**config.mk**
```make
export PLATFORM = ihp-sg13g2
export DESIGN_NAME = vga_object_renderer_flat
export DESIGN_NICKNAME = d
export VERILOG_FILES = /design/src/rtl/vga_object_renderer_if.sv /design/src/rtl/vga_object_renderer.sv /design/src/flat_wrapper.sv
export SDC_FILE = /design/constraint.sdc
export NUM_CORES = 1
export LEC_CHECK = 0
export ABC_AREA = 1
export ABC_CLOCK_PERIOD_IN_PS = 4600
export BUFFER_PORTS_ARGS = -buffer_cell sg13g2_buf_4
export CAP_MARGIN = 20
export CORE_ASPECT_RATIO = 0.5
export CORE_MARGIN = 20
export CORE_UTILIZATION = 60
export CTS_BUF_LIST = sg13g2_buf_4 sg13g2_buf_8 sg13g2_buf_16
export CTS_CLUSTER_DIAMETER = 60
export CTS_CLUSTER_SIZE = 8
export DETAILED_ROUTE_END_ITERATION = 8
export GPL_ROUTABILITY_DRIVEN = 0
export PLACE_DENSITY = 0.83
export RECOVER_POWER = 25
export SLEW_MARGIN = 40
export SYNTH_ARGS = -nofsm -noshare
export SYNTH_HDL_FRONTEND = slang
export SYNTH_SLANG_ARGS = --single-unit
```
**constraint.sdc**
```tcl
create_clock -name clk -period 4.6 [get_ports clk]
set_input_delay 0.23 -clock clk [delete_from_list [all_inputs] [get_ports clk]]
set_output_delay 0.23 -clock clk [all_outputs]
set_load 0.1 [all_outputs]
```
**src/rtl/vga_object_renderer_if.sv**
```systemverilog
// Pixel-stream bundle between the VGA timing controller and the object renderer.
// The master drives coordinates, frame tick and player controls; the slave returns RGB.
interface vga_object_renderer_if;
    logic [9:0] pix_x;
    logic [9:0] pix_y;
    logic       active;
    logic       frame_tick;
    logic [9:0] ship_x;
    logic [9:0] ship_y;
    logic       fire;
    logic [7:0] vga_r;
    logic [7:0] vga_g;
    logic [7:0] vga_b;
    logic [3:0] live_count;

    modport master (
        output pix_x, pix_y, active, frame_tick, ship_x, ship_y, fire,
        input  vga_r, vga_g, vga_b, live_count
    );

    modport slave (
        input  pix_x, pix_y, active, frame_tick, ship_x, ship_y, fire,
        output vga_r, vga_g, vga_b, live_count
    );
endinterface

```
**src/rtl/vga_object_renderer.sv**
```systemverilog
// Pixel-colour stage: holds the ship snapshot and a bullet pool, updated once per frame,
// and produces registered RGB one cycle after the pixel coordinates arrive.
module vga_object_renderer #(
    parameter int SHIP_SIZE    = 50,
    parameter int SHIP_X0      = 320,
    parameter int SHIP_Y0      = 240,
    parameter int NUM_BULLETS  = 4,
    parameter int BULLET_W     = 1,
    parameter int BULLET_H     = 5,
    parameter int BULLET_SPEED = 4,
    parameter int COOLDOWN     = 8
) (
    input  logic                  clk,
    input  logic                  rst,
    vga_object_renderer_if.slave  vga
);

    localparam int IDX_W = (NUM_BULLETS > 1) ? $clog2(NUM_BULLETS) : 1;
    localparam int CD_W  = $clog2(COOLDOWN + 2);

    logic [9:0]             r_snap_x;
    logic [9:0]             r_snap_y;
    logic [NUM_BULLETS-1:0] r_live;
    logic [9:0]             r_bx [NUM_BULLETS];
    logic [9:0]             r_by [NUM_BULLETS];
    logic [CD_W-1:0]        r_cooldown;
    logic                   r_fire_pending;
    logic [3:0]             r_live_count;
    logic [7:0]             r_r;
    logic [7:0]             r_g;
    logic [7:0]             r_b;

    logic [NUM_BULLETS-1:0] w_live_moved;
    logic [NUM_BULLETS-1:0] w_live_next;
    logic [9:0]             w_by_moved [NUM_BULLETS];
    logic                   w_free_found;
    logic [IDX_W-1:0]       w_free_idx;
    logic                   w_spawn;
    logic [3:0]             w_count_next;
    logic                   w_bullet_hit;
    logic                   w_ship_hit;
    logic [10:0]            w_px;
    logic [10:0]            w_py;

    // Frame update: move/free first, then the lowest free slot may take a new bullet.
    always_comb begin
        w_free_found = 1'b0;
        w_free_idx   = '0;
        for (int i = 0; i < NUM_BULLETS; i++) begin
            w_live_moved[i] = r_live[i] && (r_by[i] >= 10'(BULLET_SPEED));
            w_by_moved[i]   = r_by[i] - 10'(BULLET_SPEED);
        end
        for (int i = NUM_BULLETS - 1; i >= 0; i--) begin
            if (!w_live_moved[i]) begin
                w_free_found = 1'b1;
                w_free_idx   = IDX_W'(i);
            end
        end
        w_spawn = (r_fire_pending | vga.fire) && (r_cooldown == '0) && w_free_found &&
                  (vga.ship_y >= 10'(BULLET_H));
        w_live_next = w_live_moved;
        if (w_spawn) w_live_next[w_free_idx] = 1'b1;
        w_count_next = '0;
        for (int i = 0; i < NUM_BULLETS; i++) begin
            w_count_next = w_count_next + 4'(w_live_next[i]);
        end
    end

    always_ff @(posedge clk or posedge rst) begin
        if (rst) begin
            r_snap_x       <= 10'(SHIP_X0);
            r_snap_y       <= 10'(SHIP_Y0);
            r_live         <= '0;
            r_cooldown     <= '0;
            r_fire_pending <= 1'b0;
            r_live_count   <= '0;
            for (int i = 0; i < NUM_BULLETS; i++) begin
                r_bx[i] <= '0;
                r_by[i] <= '0;
            end
        end else begin
            if (vga.fire) r_fire_pending <= 1'b1;
            if (vga.frame_tick) begin
                r_snap_x <= vga.ship_x;
                r_snap_y <= vga.ship_y;
                r_live   <= w_live_next;
                for (int i = 0; i < NUM_BULLETS; i++) begin
                    if (w_live_moved[i]) r_by[i] <= w_by_moved[i];
                end
                if (w_spawn) begin
                    r_bx[w_free_idx] <= vga.ship_x + 10'(SHIP_SIZE / 2);
                    r_by[w_free_idx] <= vga.ship_y - 10'(BULLET_H);
                    r_cooldown       <= CD_W'(COOLDOWN);
                end else if (r_cooldown != '0) begin
                    r_cooldown <= r_cooldown - 1'b1;
                end
                // Unserviceable requests are dropped rather than carried to the next frame.
                r_fire_pending <= 1'b0;
                r_live_count   <= w_count_next;
            end
        end
    end

    // Hit tests widen to 11 bits so objects near the right/bottom edge never wrap.
    always_comb begin
        w_px         = {1'b0, vga.pix_x};
        w_py         = {1'b0, vga.pix_y};
        w_bullet_hit = 1'b0;
        for (int i = 0; i < NUM_BULLETS; i++) begin
            if (r_live[i] &&
                (w_px >= {1'b0, r_bx[i]}) && (w_px < ({1'b0, r_bx[i]} + 11'(BULLET_W))) &&
                (w_py >= {1'b0, r_by[i]}) && (w_py < ({1'b0, r_by[i]} + 11'(BULLET_H))))
                w_bullet_hit = 1'b1;
        end
        w_ship_hit = (w_px >= {1'b0, r_snap_x}) && (w_px < ({1'b0, r_snap_x} + 11'(SHIP_SIZE))) &&
                     (w_py >= {1'b0, r_snap_y}) && (w_py < ({1'b0, r_snap_y} + 11'(SHIP_SIZE)));
    end

    always_ff @(posedge clk or posedge rst) begin
        if (rst) begin
            {r_r, r_g, r_b} <= 24'h000000;
        end else if (!vga.active) begin
            {r_r, r_g, r_b} <= 24'h000000;
        end else if (w_bullet_hit) begin
            {r_r, r_g, r_b} <= 24'hFFFF00;
        end else if (w_ship_hit) begin
            {r_r, r_g, r_b} <= 24'h00FF00;
        end else begin
            {r_r, r_g, r_b} <= 24'h000020;
        end
    end

    assign vga.vga_r      = r_r;
    assign vga.vga_g      = r_g;
    assign vga.vga_b      = r_b;
    assign vga.live_count = r_live_count;

endmodule

```
**src/flat_wrapper.sv**
```systemverilog
// flat-port wrapper written by rule: the top's interface ports become plain ports
module vga_object_renderer_flat 
#(
    parameter int SHIP_SIZE    = 50,
    parameter int SHIP_X0      = 320,
    parameter int SHIP_Y0      = 240,
    parameter int NUM_BULLETS  = 4,
    parameter int BULLET_W     = 1,
    parameter int BULLET_H     = 5,
    parameter int BULLET_SPEED = 4,
    parameter int COOLDOWN     = 8
)
  (clk, rst, vga_pix_x, vga_pix_y, vga_active, vga_frame_tick, vga_ship_x, vga_ship_y, vga_fire, vga_vga_r, vga_vga_g, vga_vga_b, vga_live_count);
  vga_object_renderer_if vga_i ();
  input  logic clk;
  input  logic rst;
  input wire logic [$bits(vga_i.pix_x)-1:0] vga_pix_x;
  input wire logic [$bits(vga_i.pix_y)-1:0] vga_pix_y;
  input wire logic [$bits(vga_i.active)-1:0] vga_active;
  input wire logic [$bits(vga_i.frame_tick)-1:0] vga_frame_tick;
  input wire logic [$bits(vga_i.ship_x)-1:0] vga_ship_x;
  input wire logic [$bits(vga_i.ship_y)-1:0] vga_ship_y;
  input wire logic [$bits(vga_i.fire)-1:0] vga_fire;
  output wire logic [$bits(vga_i.vga_r)-1:0] vga_vga_r;
  output wire logic [$bits(vga_i.vga_g)-1:0] vga_vga_g;
  output wire logic [$bits(vga_i.vga_b)-1:0] vga_vga_b;
  output wire logic [$bits(vga_i.live_count)-1:0] vga_live_count;
  assign vga_i.pix_x = vga_pix_x;
  assign vga_i.pix_y = vga_pix_y;
  assign vga_i.active = vga_active;
  assign vga_i.frame_tick = vga_frame_tick;
  assign vga_i.ship_x = vga_ship_x;
  assign vga_i.ship_y = vga_ship_y;
  assign vga_i.fire = vga_fire;
  assign vga_vga_r = vga_i.vga_r;
  assign vga_vga_g = vga_i.vga_g;
  assign vga_vga_b = vga_i.vga_b;
  assign vga_live_count = vga_i.live_count;
  vga_object_renderer #(.SHIP_SIZE(SHIP_SIZE), .SHIP_X0(SHIP_X0), .SHIP_Y0(SHIP_Y0), .NUM_BULLETS(NUM_BULLETS), .BULLET_W(BULLET_W), .BULLET_H(BULLET_H), .BULLET_SPEED(BULLET_SPEED), .COOLDOWN(COOLDOWN)) u_core (.clk(clk), .rst(rst), .vga(vga_i));
endmodule
```
Word level (Yosys, flattened, before mapping)
Cells that the tools add are included.
{"block": "word_totals", "wordCells": 143, "input_bits": 45, "register_bits": 137, "out_inout_bits": 28}
{"block": "classes", "n_mux": 40, "addsub": 20, "bitwise": 3, "n_lt_le_gt_ge": 29, "n_reduce_logical": 34}
{"op": "$lt 10x11->1", "n": 10}
{"op": "$ge 10x10->1", "n": 10}
{"op": "$mux 10", "n": 9}
{"op": "$bwmux 40", "n": 2}
{"op": "$mux 8", "n": 7}
{"op": "$ge 10x3->1 const B", "n": 5}
{"op": "$sub 10x3->10 const B", "n": 5}
{"op": "$add 10x1->11 const B", "n": 4}
{"op": "$add 10x3->11 const B", "n": 4}
{"op": "$mux 40", "n": 1}
{"op": "$logic_and 1x1->1", "n": 28}
{"op": "$add 10x6->11 const B", "n": 2}
{"op": "$demux 10 s2", "n": 1}
{"op": "$mux 4", "n": 3}
{"op": "$mux 1", "n": 11}
{"op": "$add 10x5->10 const B", "n": 1}
{"op": "$add 4x1->4", "n": 2}
{"op": "$mux 2", "n": 4}
{"op": "$mux 6", "n": 1}
{"op": "$logic_not 4->1", "n": 1}
{"op": "$or 4x4->4", "n": 1}
{"op": "$reduce_and 2->1", "n": 2}
{"op": "$reduce_bool 2->1", "n": 2}
{"op": "$reduce_bool 4->1", "n": 1}
{"op": "other kinds (9)", "n": 9}

Depth between registers and ports, before layout
Gate-level depths: netlist of run 1.
{"block": "logic_depth", "ltp_word": 15, "depth_mapped": 18, "ltp_nobuf": 18}

Worst setup path after synthesis of run 1
No wires, ideal clock.
{"block": "synth_path", "path_kind": "input -> register", "startpoint": "input port vga_ship_y[0]", "endpoint": "register u_core.r_bx[9] (netlist name)", "t_required_ns": 4.471, "slack_ns": 3.039, "setup_ns": 0.129, "cell_stages": 16, "t_arrival_ns": 1.432, "path_cell_list": "buf_8 -> nor2_2 -> nor2b_2 -> nor3_2 -> nand3_1 -> nor2b_2 -> nand3_1 -> nand4_1 -> nor2_1 -> buf_4 -> inv_4 -> nor2_1 -> buf_4 -> buf_8 -> nor2_1 -> a21oi_1"}
{"block": "synth_via", "elab_chain_len": 3}
{"item": "start, declared", "line": "flat_wrapper.sv:22", "text": "input wire logic [$bits(vga_i.ship_y)-1:0] vga_ship_y;"}
{"item": "$ge 10x3->1", "line": "vga_object_renderer.sv:60", "text": "(vga.ship_y >= 10'(BULLET_H));"}
{"item": "$logic_and 1x1->1", "line": "vga_object_renderer.sv:59", "text": "w_spawn = (r_fire_pending | vga.fire) && (r_cooldown == '0) && w_free_found &&"}
{"item": "$reduce_and 2->1 (no source line)"}
{"item": "end signal, assigned by index", "line": "vga_object_renderer.sv:91", "text": "r_bx[w_free_idx] <= vga.ship_x + 10'(SHIP_SIZE / 2);"}
{"item": "end, declared", "line": "vga_object_renderer.sv:24", "text": "logic [9:0] r_bx [NUM_BULLETS];"}
Every way passes these cells.
A chain may end at the register's enable or synchronous reset.

Worst setup path in the final report of run 1
{"block": "layout_path", "startpoint": "register u_core.r_cooldown[0]", "endpoint": "register u_core.r_bx[2] (netlist name)"}
{"block": "layout_via", "elab_chain_len": 5}
{"item": "start, declared", "line": "vga_object_renderer.sv:26", "text": "logic [CD_W-1:0] r_cooldown;"}
{"item": "start signal, assigned", "line": "vga_object_renderer.sv:93", "text": "r_cooldown <= CD_W'(COOLDOWN);"}
{"item": "start signal, assigned", "line": "vga_object_renderer.sv:95", "text": "r_cooldown <= r_cooldown - 1'b1;"}
{"item": "$logic_not 4->1", "line": "vga_object_renderer.sv:59"}
{"item": "$logic_and 1x1->1 (3 in series)", "line": "vga_object_renderer.sv:59"}
{"item": "$reduce_and 2->1 (no source line)"}
Every way passes these cells.

==> impl_metrics.toml, run 1 <==
[status]
status = "complete, but fails checks"
violations = "fanout limit"

[worst_setup_path]
rrSetupSlack_ps = 1990
crit_chain = "nor2_1 -> inv_1 -> nor2_1 -> inv_1 -> nor2_2 -> inv_1 -> a21oi_1 -> nand4_1 -> nor2_1 -> inv_4 -> nor2_1 -> buf_1 -> buf_1 -> buf_1 -> nand2_1 -> o21ai_1"
crit_fanout = 8
crit_top_cell = "nor2_1"
crit_slowest_cell = "nor2_1"
critical_path.max_stage_delay_ps = 270
required_ps = 4830
crit_path_start_kind = "flip-flop"
cp.arrival_ps = 2850
worstSetupPathType = "flip-flop to flip-flop"
endpoint_kind = "flip-flop"

[routing]
drtAntennaViolNets = 0
drt_first_pass_iters = 5
drc_errors = 0
totalWireLength_um = 36500
drt-wirelength-per-cell_um = 26.8
via_count = 8998
drt_iter0_drc = 657
viasPerCell = 6.60

[clock_network]
cts_buffers = 49
clock_latency_ps = 360
cts_hold_buffers = 0
post_cts_resized = 0
clk_pin_slew_worst_paths_ps = 20
cts_buffer_depth = 3
clock-root-buffer = "buf_8"
cts_tree = "built"
cts_sinks = 115
cts_setup_buffers = 0
cts_htree_levels = 5

[place]
hpwl_um = 27900
place.port_buffers = 64
post-place-ws_ps = 2140

[floorplanning]
core_area_um2 = 24700
die-area_um2 = 40600
taps = 0
num_rows = 29
io_pins = 73
initial_core_util_pct = 61.8
die_y_um = 153
die_w_um = 266

[pwr]
power.switching_mw = 1.61
internal_power_mw = 3.41
netSwitchingFraction_pct = 32.0
peakVddDrop_v = 0.00509
powerDensity_nw_per_um2 = 287
power_frac_seq_pct = 41.3
pwr-share-clk_pct = 29.1
combPwrFrac_pct = 29.5
p_leak_nw = 576

[sta]
min_period_ps = 2610
drv_fanout = 1
setup_slack_ps = 1990
rsz0062_at_grt = "no"
fmax_ghz = 0.383
holdWs_ps = 22.1
tightest_slew_ps = 393
setup_viol = 0
hold_viol = 0
fin_skew_ps = 7.38
setup_tns_ps = 0
period_share_pct = 56.8
slew_viol_final = 0
slew_headroom_pct = 84.3

[global_routing]
grt_pass1_wl_um = 56200
grt_max_degree = 17
antenna_found_initial = 0
overflow = 0
grt_pass1_vias = 8425
grt_use_total_pct = 11.7

[cells_and_area]
layout_common_cells = "257 x nand2_1, 176 x inv_1, 130 x o21ai_1"
register_area_um2 = 5630
diodes = 0
n_fill_cell = 1178
mostFrequentLayoutCell = "nand2_1"
drive_above_1_share_pct = 10.6
area_delta_synth_final_pct = 14.3
nets = 1397
multi_input_area_um2 = 7860

[min_path]
worstHoldPathType = "input pin to flip-flop"

[synthesis]
synth_largest_area_cell = "dfrbpq_1"
synth.avg_cell_area_um2 = 12.2
synth.distinct_cells = 32
ys_seq_elements = 115
synth_area_leaders = "dfrbpq_1 37%, nand2_1 12%, o21ai_1 7.7%"
netlist.area_leader.share_pct = 36.8
synthCells = 1256
synth_ff_type = "dfrbpq_1"
ys.warnings.count = 1
syn_area_um2 = 15300
yosysSeqAreaShare_pct = 36.8

[run]
drv_cap = 0
## flip-flops by register name (all words and copies together) (netlist names)
register,flops
u_core.r_snap_x,10
u_core.vga.vga_g,1
u_core.r_bx,40
u_core.vga.vga_r,1
u_core.vga.live_count,3
u_core.r_by,40
u_core.vga.vga_b,1
u_core.r_snap_y,10
u_core.r_fire_pending,1
u_core.r_live,4
u_core.r_cooldown,4
## layout make-up
type / count / share of cell area, %
clock buffers: 49 / 8.60
clock inverters: 13 / 0.405
inverters: 171 / 5.47
multi-input cells: 878 / 44.9
flip-flops and latches: 115 / 32.2
tie cells: 8 / 0.332
repair buffers: 129 / 8.02
## layer usage
| metal | global-route usage (%) | wire length (um) | share of wire [%] | vias up |
|---|---|---|---|---|
| Metal5 | 0 | 93 | 0.25 | - |
| Metal3 | 18.6 | 15800 | 43 | 481 |
| Metal4 | 0.425 | 2730 | 7.5 | 17 |
| Metal1 | - | - | - | 4335 |
| Metal2 | 28.9 | 17900 | 49 | 4165 |
## power by group through the flow
stage	Combinational, mW	Sequential [mW]	Clock (mW)
after floorplan	1.13	2.02	0
after global placement	1.36	2.06	0
after detailed placement	1.41	2.08	0
after CTS	1.45	2.07	1.46
after global routing	1.63	2.10	1.52
final	1.48	2.08	1.46
## path summary, 6_finish.rpt
check	from	end	depth (start not counted)
max in group asynchronous	rst	u_core.r_bx[7]$_DFFE_PP0P_	6
max reg2reg	u_core.r_cooldown[0]$_DFFE_PP0P_	u_core.r_bx[2]$_DFFE_PP0P_	16
max	u_core.r_cooldown[0]$_DFFE_PP0P_	u_core.r_bx[2]$_DFFE_PP0P_	16
min reg2reg	u_core.r_cooldown[2]$_DFFE_PP0P_	u_core.r_cooldown[2]$_DFFE_PP0P_	2
min in group asynchronous	rst	u_core.r_cooldown[0]$_DFFE_PP0P_	2
min	vga_ship_y[6]	u_core.r_snap_y[6]$_DFFE_PP1P_	2
## cell families after synthesis
logic type             Yosys count  synth area share, %
other                            1               0.0475
AO/OA/AOI/OAI                  297                 18.5
flip-flops                     115                 36.8
buffers and inverters          262                 11.7
AND/OR/NAND/NOR                521                 27.2
XOR/XNOR                        60                 5.69
## critical path, delay by kind of cell (launching register included)
family / cells / cell delay [ps]
compound gates: 2 / 240
flops: 1 / 200
buf+inv: 7 / 950
simple gates: 7 / 1080
## through the flow
| stage | total power, mW | utilization, % | instance area (um^2) | std cells |
|---|---|---|---|---|
| floorplan | 3.15 | - | 15300 | 1263 |
| global placement | 3.42 | 64.3 | 15900 | 1300 |
| detailed placement | 3.49 | 64.3 | 15900 | 1300 |
| CTS | 4.97 | 70.7 | 17500 | 1362 |
| global route | 5.25 | 70.7 | 17500 | 1363 |
| finish | 5.03 | 70.7 | 17500 | 1363 |
## synth_stat cells (2+ instances only)
library cell and count:
buf_8 5, nor2_1 123, buf_2 14, nor2b_1 6
a221oi_1 2, o21ai_1 130, inv_4 3, nand4_1 13
nor3_2 2, xor2_1 15, nor4_1 7, inv_2 5
nand2_1 257, a22oi_1 64, nand2_2 14, nor2b_2 2
dfrbpq_1 115, inv_1 163, nand3b_1 6, nand2b_1 13
xnor2_1 45, buf_1 62, a21o_1 2, nand3_1 50
buf_4 10, and2_1 4, nor2_2 6, nor3_1 16
a21oi_1 99
No activity file was read; power rests on OpenSTA's default activity.
==> inputs of run 2 (changes only) <==
Settings changed: ABC_AREA 1 to 0, ABC_CLOCK_PERIOD_IN_PS 4600 to 2590, PLACE_DENSITY 0.83 to 0.82.
Clock period 4.6 ns to 2.59 ns, I/O delays scaled along.
==> impl_metrics.toml, run 2 <==
[status]
status = "complete, but fails checks"
violations = "fanout limit"

[global_routing]
grt_pass1_wl_um = 66800
grt_use_total_pct = 12.8
grt_pass1_vias = 9396
grt_max_degree = 17
overflow = 0
antenna_found_initial = 0

[cells_and_area]
layout_common_cells = "177 x o21ai_1, 124 x nand2_1, 115 x dfrbpq_1"
n_fill_cell = 1196
final_util_pct = 71.2
diodes = 0
postLayoutCellArea_um2 = 19100
nets = 1418
multi_input_area_um2 = 9490
area_delta_synth_final_pct = 13.5
mostFrequentLayoutCell = "o21ai_1"
top_regs = "u_core.r_bx (40), u_core.r_by (40)"
register_area_um2 = 5630
drive_above_1_share_pct = 9.10

[floorplanning]
taps = 0
num_rows = 30
die_w_um = 277
die_y_um = 158
core_area_um2 = 26800
io_pins = 73
initial_core_util_pct = 62.7
die-area_um2 = 43900

[sta]
setup_slack_ps = 417
slew_viol_final = 0
tightest_slew_ps = 499
setup_tns_ps = 0
rsz0062_at_grt = "no"
holdWs_ps = 30.0
drv_fanout = 1
min_period_ps = 2170
slew_headroom_pct = 80.1
fin_skew_ps = 13.7
period_share_pct = 83.9
fmax_ghz = 0.460
hold_viol = 0
setup_viol = 0

[worst_setup_path]
endpoint_kind = "flip-flop"
worstSetupPathType = "flip-flop to flip-flop"
required_ps = 2840
crit_fanout = 8
crit_path_start_kind = "flip-flop"
cp.arrival_ps = 2430

[synthesis]
synth.most_common_cell = "o21ai_1"
synth_area_leaders = "dfrbpq_1 33%, o21ai_1 9.5%, nand2_1 5.3%"
synth_ff_type = "dfrbpq_1"
netlist.area_leader.share_pct = 33.5
synth.avg_cell_area_um2 = 13.2
syn_area_um2 = 16800
synth.distinct_cells = 36
synthCells = 1276
ys.warnings.count = 1
yosysSeqAreaShare_pct = 33.5
synthTopCellsByCount = "177 x o21ai_1, 124 x nand2_1, 115 x dfrbpq_1, 92 x buf_1, 90 x a21oi_1"
ys_seq_elements = 115
synth_largest_area_cell = "dfrbpq_1"

[routing]
via_count = 10100
drt_first_pass_iters = 5
drt_iter0_drc = 910
totalWireLength_um = 43400
viasPerCell = 7.33
drt-wirelength-per-cell_um = 31.4
drc_errors = 0
drtAntennaViolNets = 0

[place]
placed_area_um2 = 17200
hpwl_um = 32500
post-place-ws_ps = 523
place.port_buffers = 64

[clock_network]
clock-root-buffer = "buf_8"
cts_tree = "built"
post_cts_resized = 0
cts_buffers = 49
cts_hold_buffers = 21
clk_pin_slew_worst_paths_ps = 20
cts_htree_levels = 5
cts_setup_buffers = 0
cts_buffer_depth = 3
cts_sinks = 115
clock_latency_ps = 380

[pwr]
p_leak_nw = 631
powerDensity_nw_per_um2 = 482
peakVddDrop_v = 0.0104

[run]
drv_cap = 0

[min_path]
worstHoldPathType = "input pin to flip-flop"
run 2: cell types whose count changed in the layout (fill, tap and decap cells not counted), moves of 20 or more:
cell	change
nor2b_1	+25
a221oi_1	+29
nand2_1	-133
mux2_1	+27
nand2b_1	+31
dlygate4sd3_1	+20
o21ai_1	+47
nor2_1	-43
a21o_1	+21
inv_1	-97
buf_1	+32
or2_1	+21
run 2: stage by stage:
step,std cells,total power [mW]
6_report,1384,9.22
5_1_grt,1384,9.57
4_1_cts,1384,9.08
3_5_place_dp,1301,6.44
3_3_place_gp,1301,6.31
2_1_floorplan,1283,5.86
run 2: routing by layer:
| metal | GRT usage (%) | vias up | wire length (um) |
|---|---|---|---|
| Metal1 | - | 4676 | - |
| Metal2 | 32.3 | 4680 | 20100 |
| Metal3 | 19.2 | 766 | 18400 |
| Metal4 | 1.05 | 21 | 4770 |
| Metal5 | 0 | - | 161 |
run 2: worst paths after layout:
| path | start | endpoint | slack, ps | cells past startpoint |
|---|---|---|---|---|
| max | u_core.r_by[22]$_DFFE_PP0P_ | u_core.r_bx[3]$_DFFE_PP0P_ | 420 | 9 |
| min | vga_ship_y[4] | u_core.r_snap_y[4]$_DFFE_PP1P_ | 30 | 3 |
| max reg2reg | u_core.r_by[22]$_DFFE_PP0P_ | u_core.r_bx[3]$_DFFE_PP0P_ | 420 | 9 |
| min reg2reg | u_core.r_bx[37]$_DFFE_PP0P_ | u_core.r_bx[37]$_DFFE_PP0P_ | 300 | 2 |
| max in group asynchronous | rst | u_core.r_by[13]$_DFFE_PP0P_ | 1470 | 5 |
| min in group asynchronous | rst | u_core.r_snap_x[6]$_DFFE_PP1P_ | 290 | 2 |
run 2: area by class of cell:
class | instances | share of cell area [%]
flip-flops and latches | 115 | 29.5
tie cells | 8 | 0.304
repair buffers | 183 | 10.4
inverters | 67 | 1.92
multi-input cells | 949 | 49.7
clock buffers | 49 | 7.87
clock inverters | 13 | 0.370
run 2: report_power, final:
part / switching [mW] / internal (mW)
Combinational: 1.73 / 1.08
Sequential: 0.489 / 3.30
Clock: 0.773 / 1.84
run 2: kinds of logic (layout without fill, tap and decap cells):
group,count (synthesis),in the layout,synth area share [%]
and+or+nand+nor,481,481,25.3
AOI/OAI and AO/OA,368,368,21.9
buffers and inverters,211,312,10.1
DFF,115,115,33.5
xor gates and xnor gates,73,73,6.30
muxes,27,27,2.91
other,1,8,0.0431
run 2: worst max-delay path, stage by stage (launching register included):
cell and delay, ps:
dfrbpq_1 230, or2_1 150, nand2b_1 110, o21ai_1 120
buf_1 180, nor4_2 360, nand3_1 230, nor2_2 300
buf_1 190, mux2_1 180
==> inputs of run 3 (changes only) <==
Settings changed: ABC_CLOCK_PERIOD_IN_PS 2590 to 2200.
Clock period 2.59 ns to 2.2 ns, I/O delays scaled along.
==> impl_metrics.toml, run 3 (same netlist as run 2, synthesis figures left out) <==
[cells_and_area]
nets = 1430
layout_common_cells = "177 x o21ai_1, 124 x nand2_1, 115 x dfrbpq_1"
mostFrequentLayoutCell = "o21ai_1"
finalNonFillerCells = 1396
drive_above_1_share_pct = 8.74
diodes = 0
final_util_pct = 71.5
area_delta_synth_final_pct = 14.0
top_regs = "u_core.r_bx (40), u_core.r_by (40)"
postLayoutCellArea_um2 = 19200

[floorplanning]
num_rows = 30
die-area_um2 = 43900
initial_core_util_pct = 62.7
io_pins = 73
taps = 0
die_y_um = 158
die_w_um = 277
core_area_um2 = 26800

[sta]
setup_slack_ps = 25.4
setup_viol = 0
slew_viol_final = 0
fmax_ghz = 0.460
min_period_ps = 2170
drv_fanout = 1
fin_skew_ps = 10.1
holdWs_ps = 22.1
setup_tns_ps = 0
slew_headroom_pct = 82.6
period_share_pct = 98.8
hold_viol = 0
tightest_slew_ps = 435

[worst_setup_path]
r2r_end = "u_core.r_bx[22]$_DFFE_PP0P_"
worstSetupPathType = "input pin to flip-flop"
cp.arrival_ps = 2410
crit_start = "vga_ship_y[0]"
crit_path_start_kind = "input pin"
endpoint_kind = "flip-flop"
rrSetupSlack_ps = 90
crit_fanout = 8
required_ps = 2440
rr_startpoint = "u_core.r_by[25]$_DFFE_PP0P_"
r2r_cells = 10

[global_routing]
grt_use_total_pct = 12.8
antenna_found_initial = 0
grt_pass1_wl_um = 66500
grt_max_degree = 17
grt_pass1_vias = 9423
overflow = 0

[clock_network]
clk_pin_slew_worst_paths_ps = 20
cts_htree_levels = 5
cts_sinks = 115
cts_buffer_depth = 3
clock_latency_ps = 370
clock-root-buffer = "buf_8"
cts_tree = "built"
post_cts_resized = 0
cts_buffers = 49

[run]
drv_cap = 0

[status]
violations = "fanout limit"
status = "complete, but fails checks"

[pwr]
finalPower_mw = 10.9
powerDensity_nw_per_um2 = 568
peakVddDrop_v = 0.00798
p_leak_nw = 626

[min_path]
worstHoldPathType = "input pin to flip-flop"
hold_depth = 3
whs_endpoint = "u_core.r_snap_y[4]$_DFFE_PP1P_"
worstHoldStart = "vga_ship_y[4]"

[routing]
drtAntennaViolNets = 0
drt-wirelength-per-cell_um = 31.3
drt_iter0_drc = 929
viasPerCell = 7.33
drt_first_pass_iters = 5
drc_errors = 0
via_count = 10200
totalWireLength_um = 43600

[place]
dp_cells = 1310
hpwl_um = 32100
post-place-ws_ps = 202
place.port_buffers = 64
placed_area_um2 = 17300
## run 3: changes by cell type in the layout (fill, tap and decap cells not counted)
cell           delta
dlygate4sd3_1     +2
buf_4             -2
buf_2             -2
dlygate4sd2_1     -1
buf_1            +15
## run 3: layout make-up
type | instances | area (um^2)
clock buffers | 49 | 1500
multi-input cells | 949 | 9490
tie cells | 8 | 58.1
clock inverters | 13 | 70.8
repair buffers | 195 | 2060
fillers | 1201 | 7650
inverters | 67 | 367
flip-flops and latches | 115 | 5630
## run 3: metal layers
layer	wire (um)	track usage [%]
Metal5	260	0.148
Metal2	20100	31.4
Metal4	4680	1.48
Metal3	18600	19.6
## run 3: power breakdown
| group | internal [mW] | switching (mW) |
|---|---|---|
| Sequential | 3.89 | 0.579 |
| Combinational | 1.27 | 2.08 |
| Clock | 2.17 | 0.921 |
## run 3: repair_timing
item                                    CTS  global route
endpoints found under the hold margin    33             0
hold buffers                             23             0
setup buffers                             0             1
endpoints found under the setup margin    0             1
## run 3: worst max-delay path by stage
stage                                        endpoint  slack (ps)  depth (start not counted)
after global routing      u_core.r_bx[22]$_DFFE_PP0P_         -30                         14
after floorplan            u_core.r_bx[3]$_DFFE_PP0P_         600                         12
after global placement    u_core.r_bx[22]$_DFFE_PP0P_         220                         12
after detailed placement  u_core.r_bx[22]$_DFFE_PP0P_         200                         12
final                     u_core.r_bx[22]$_DFFE_PP0P_          30                         14
after CTS                 u_core.r_bx[22]$_DFFE_PP0P_         200                         13
## run 3: critical path, cell delays in order
cell and delay [ps]:
dlygate4sd3_1 390, buf_4 120, o21ai_1 180, nand3b_1 180
buf_4 120, nor4_2 180, or2_1 220, or2_1 170
nor2b_1 180, nand2_2 150, buf_1 200, buf_1 120
nand2_1 50, o21ai_1 40
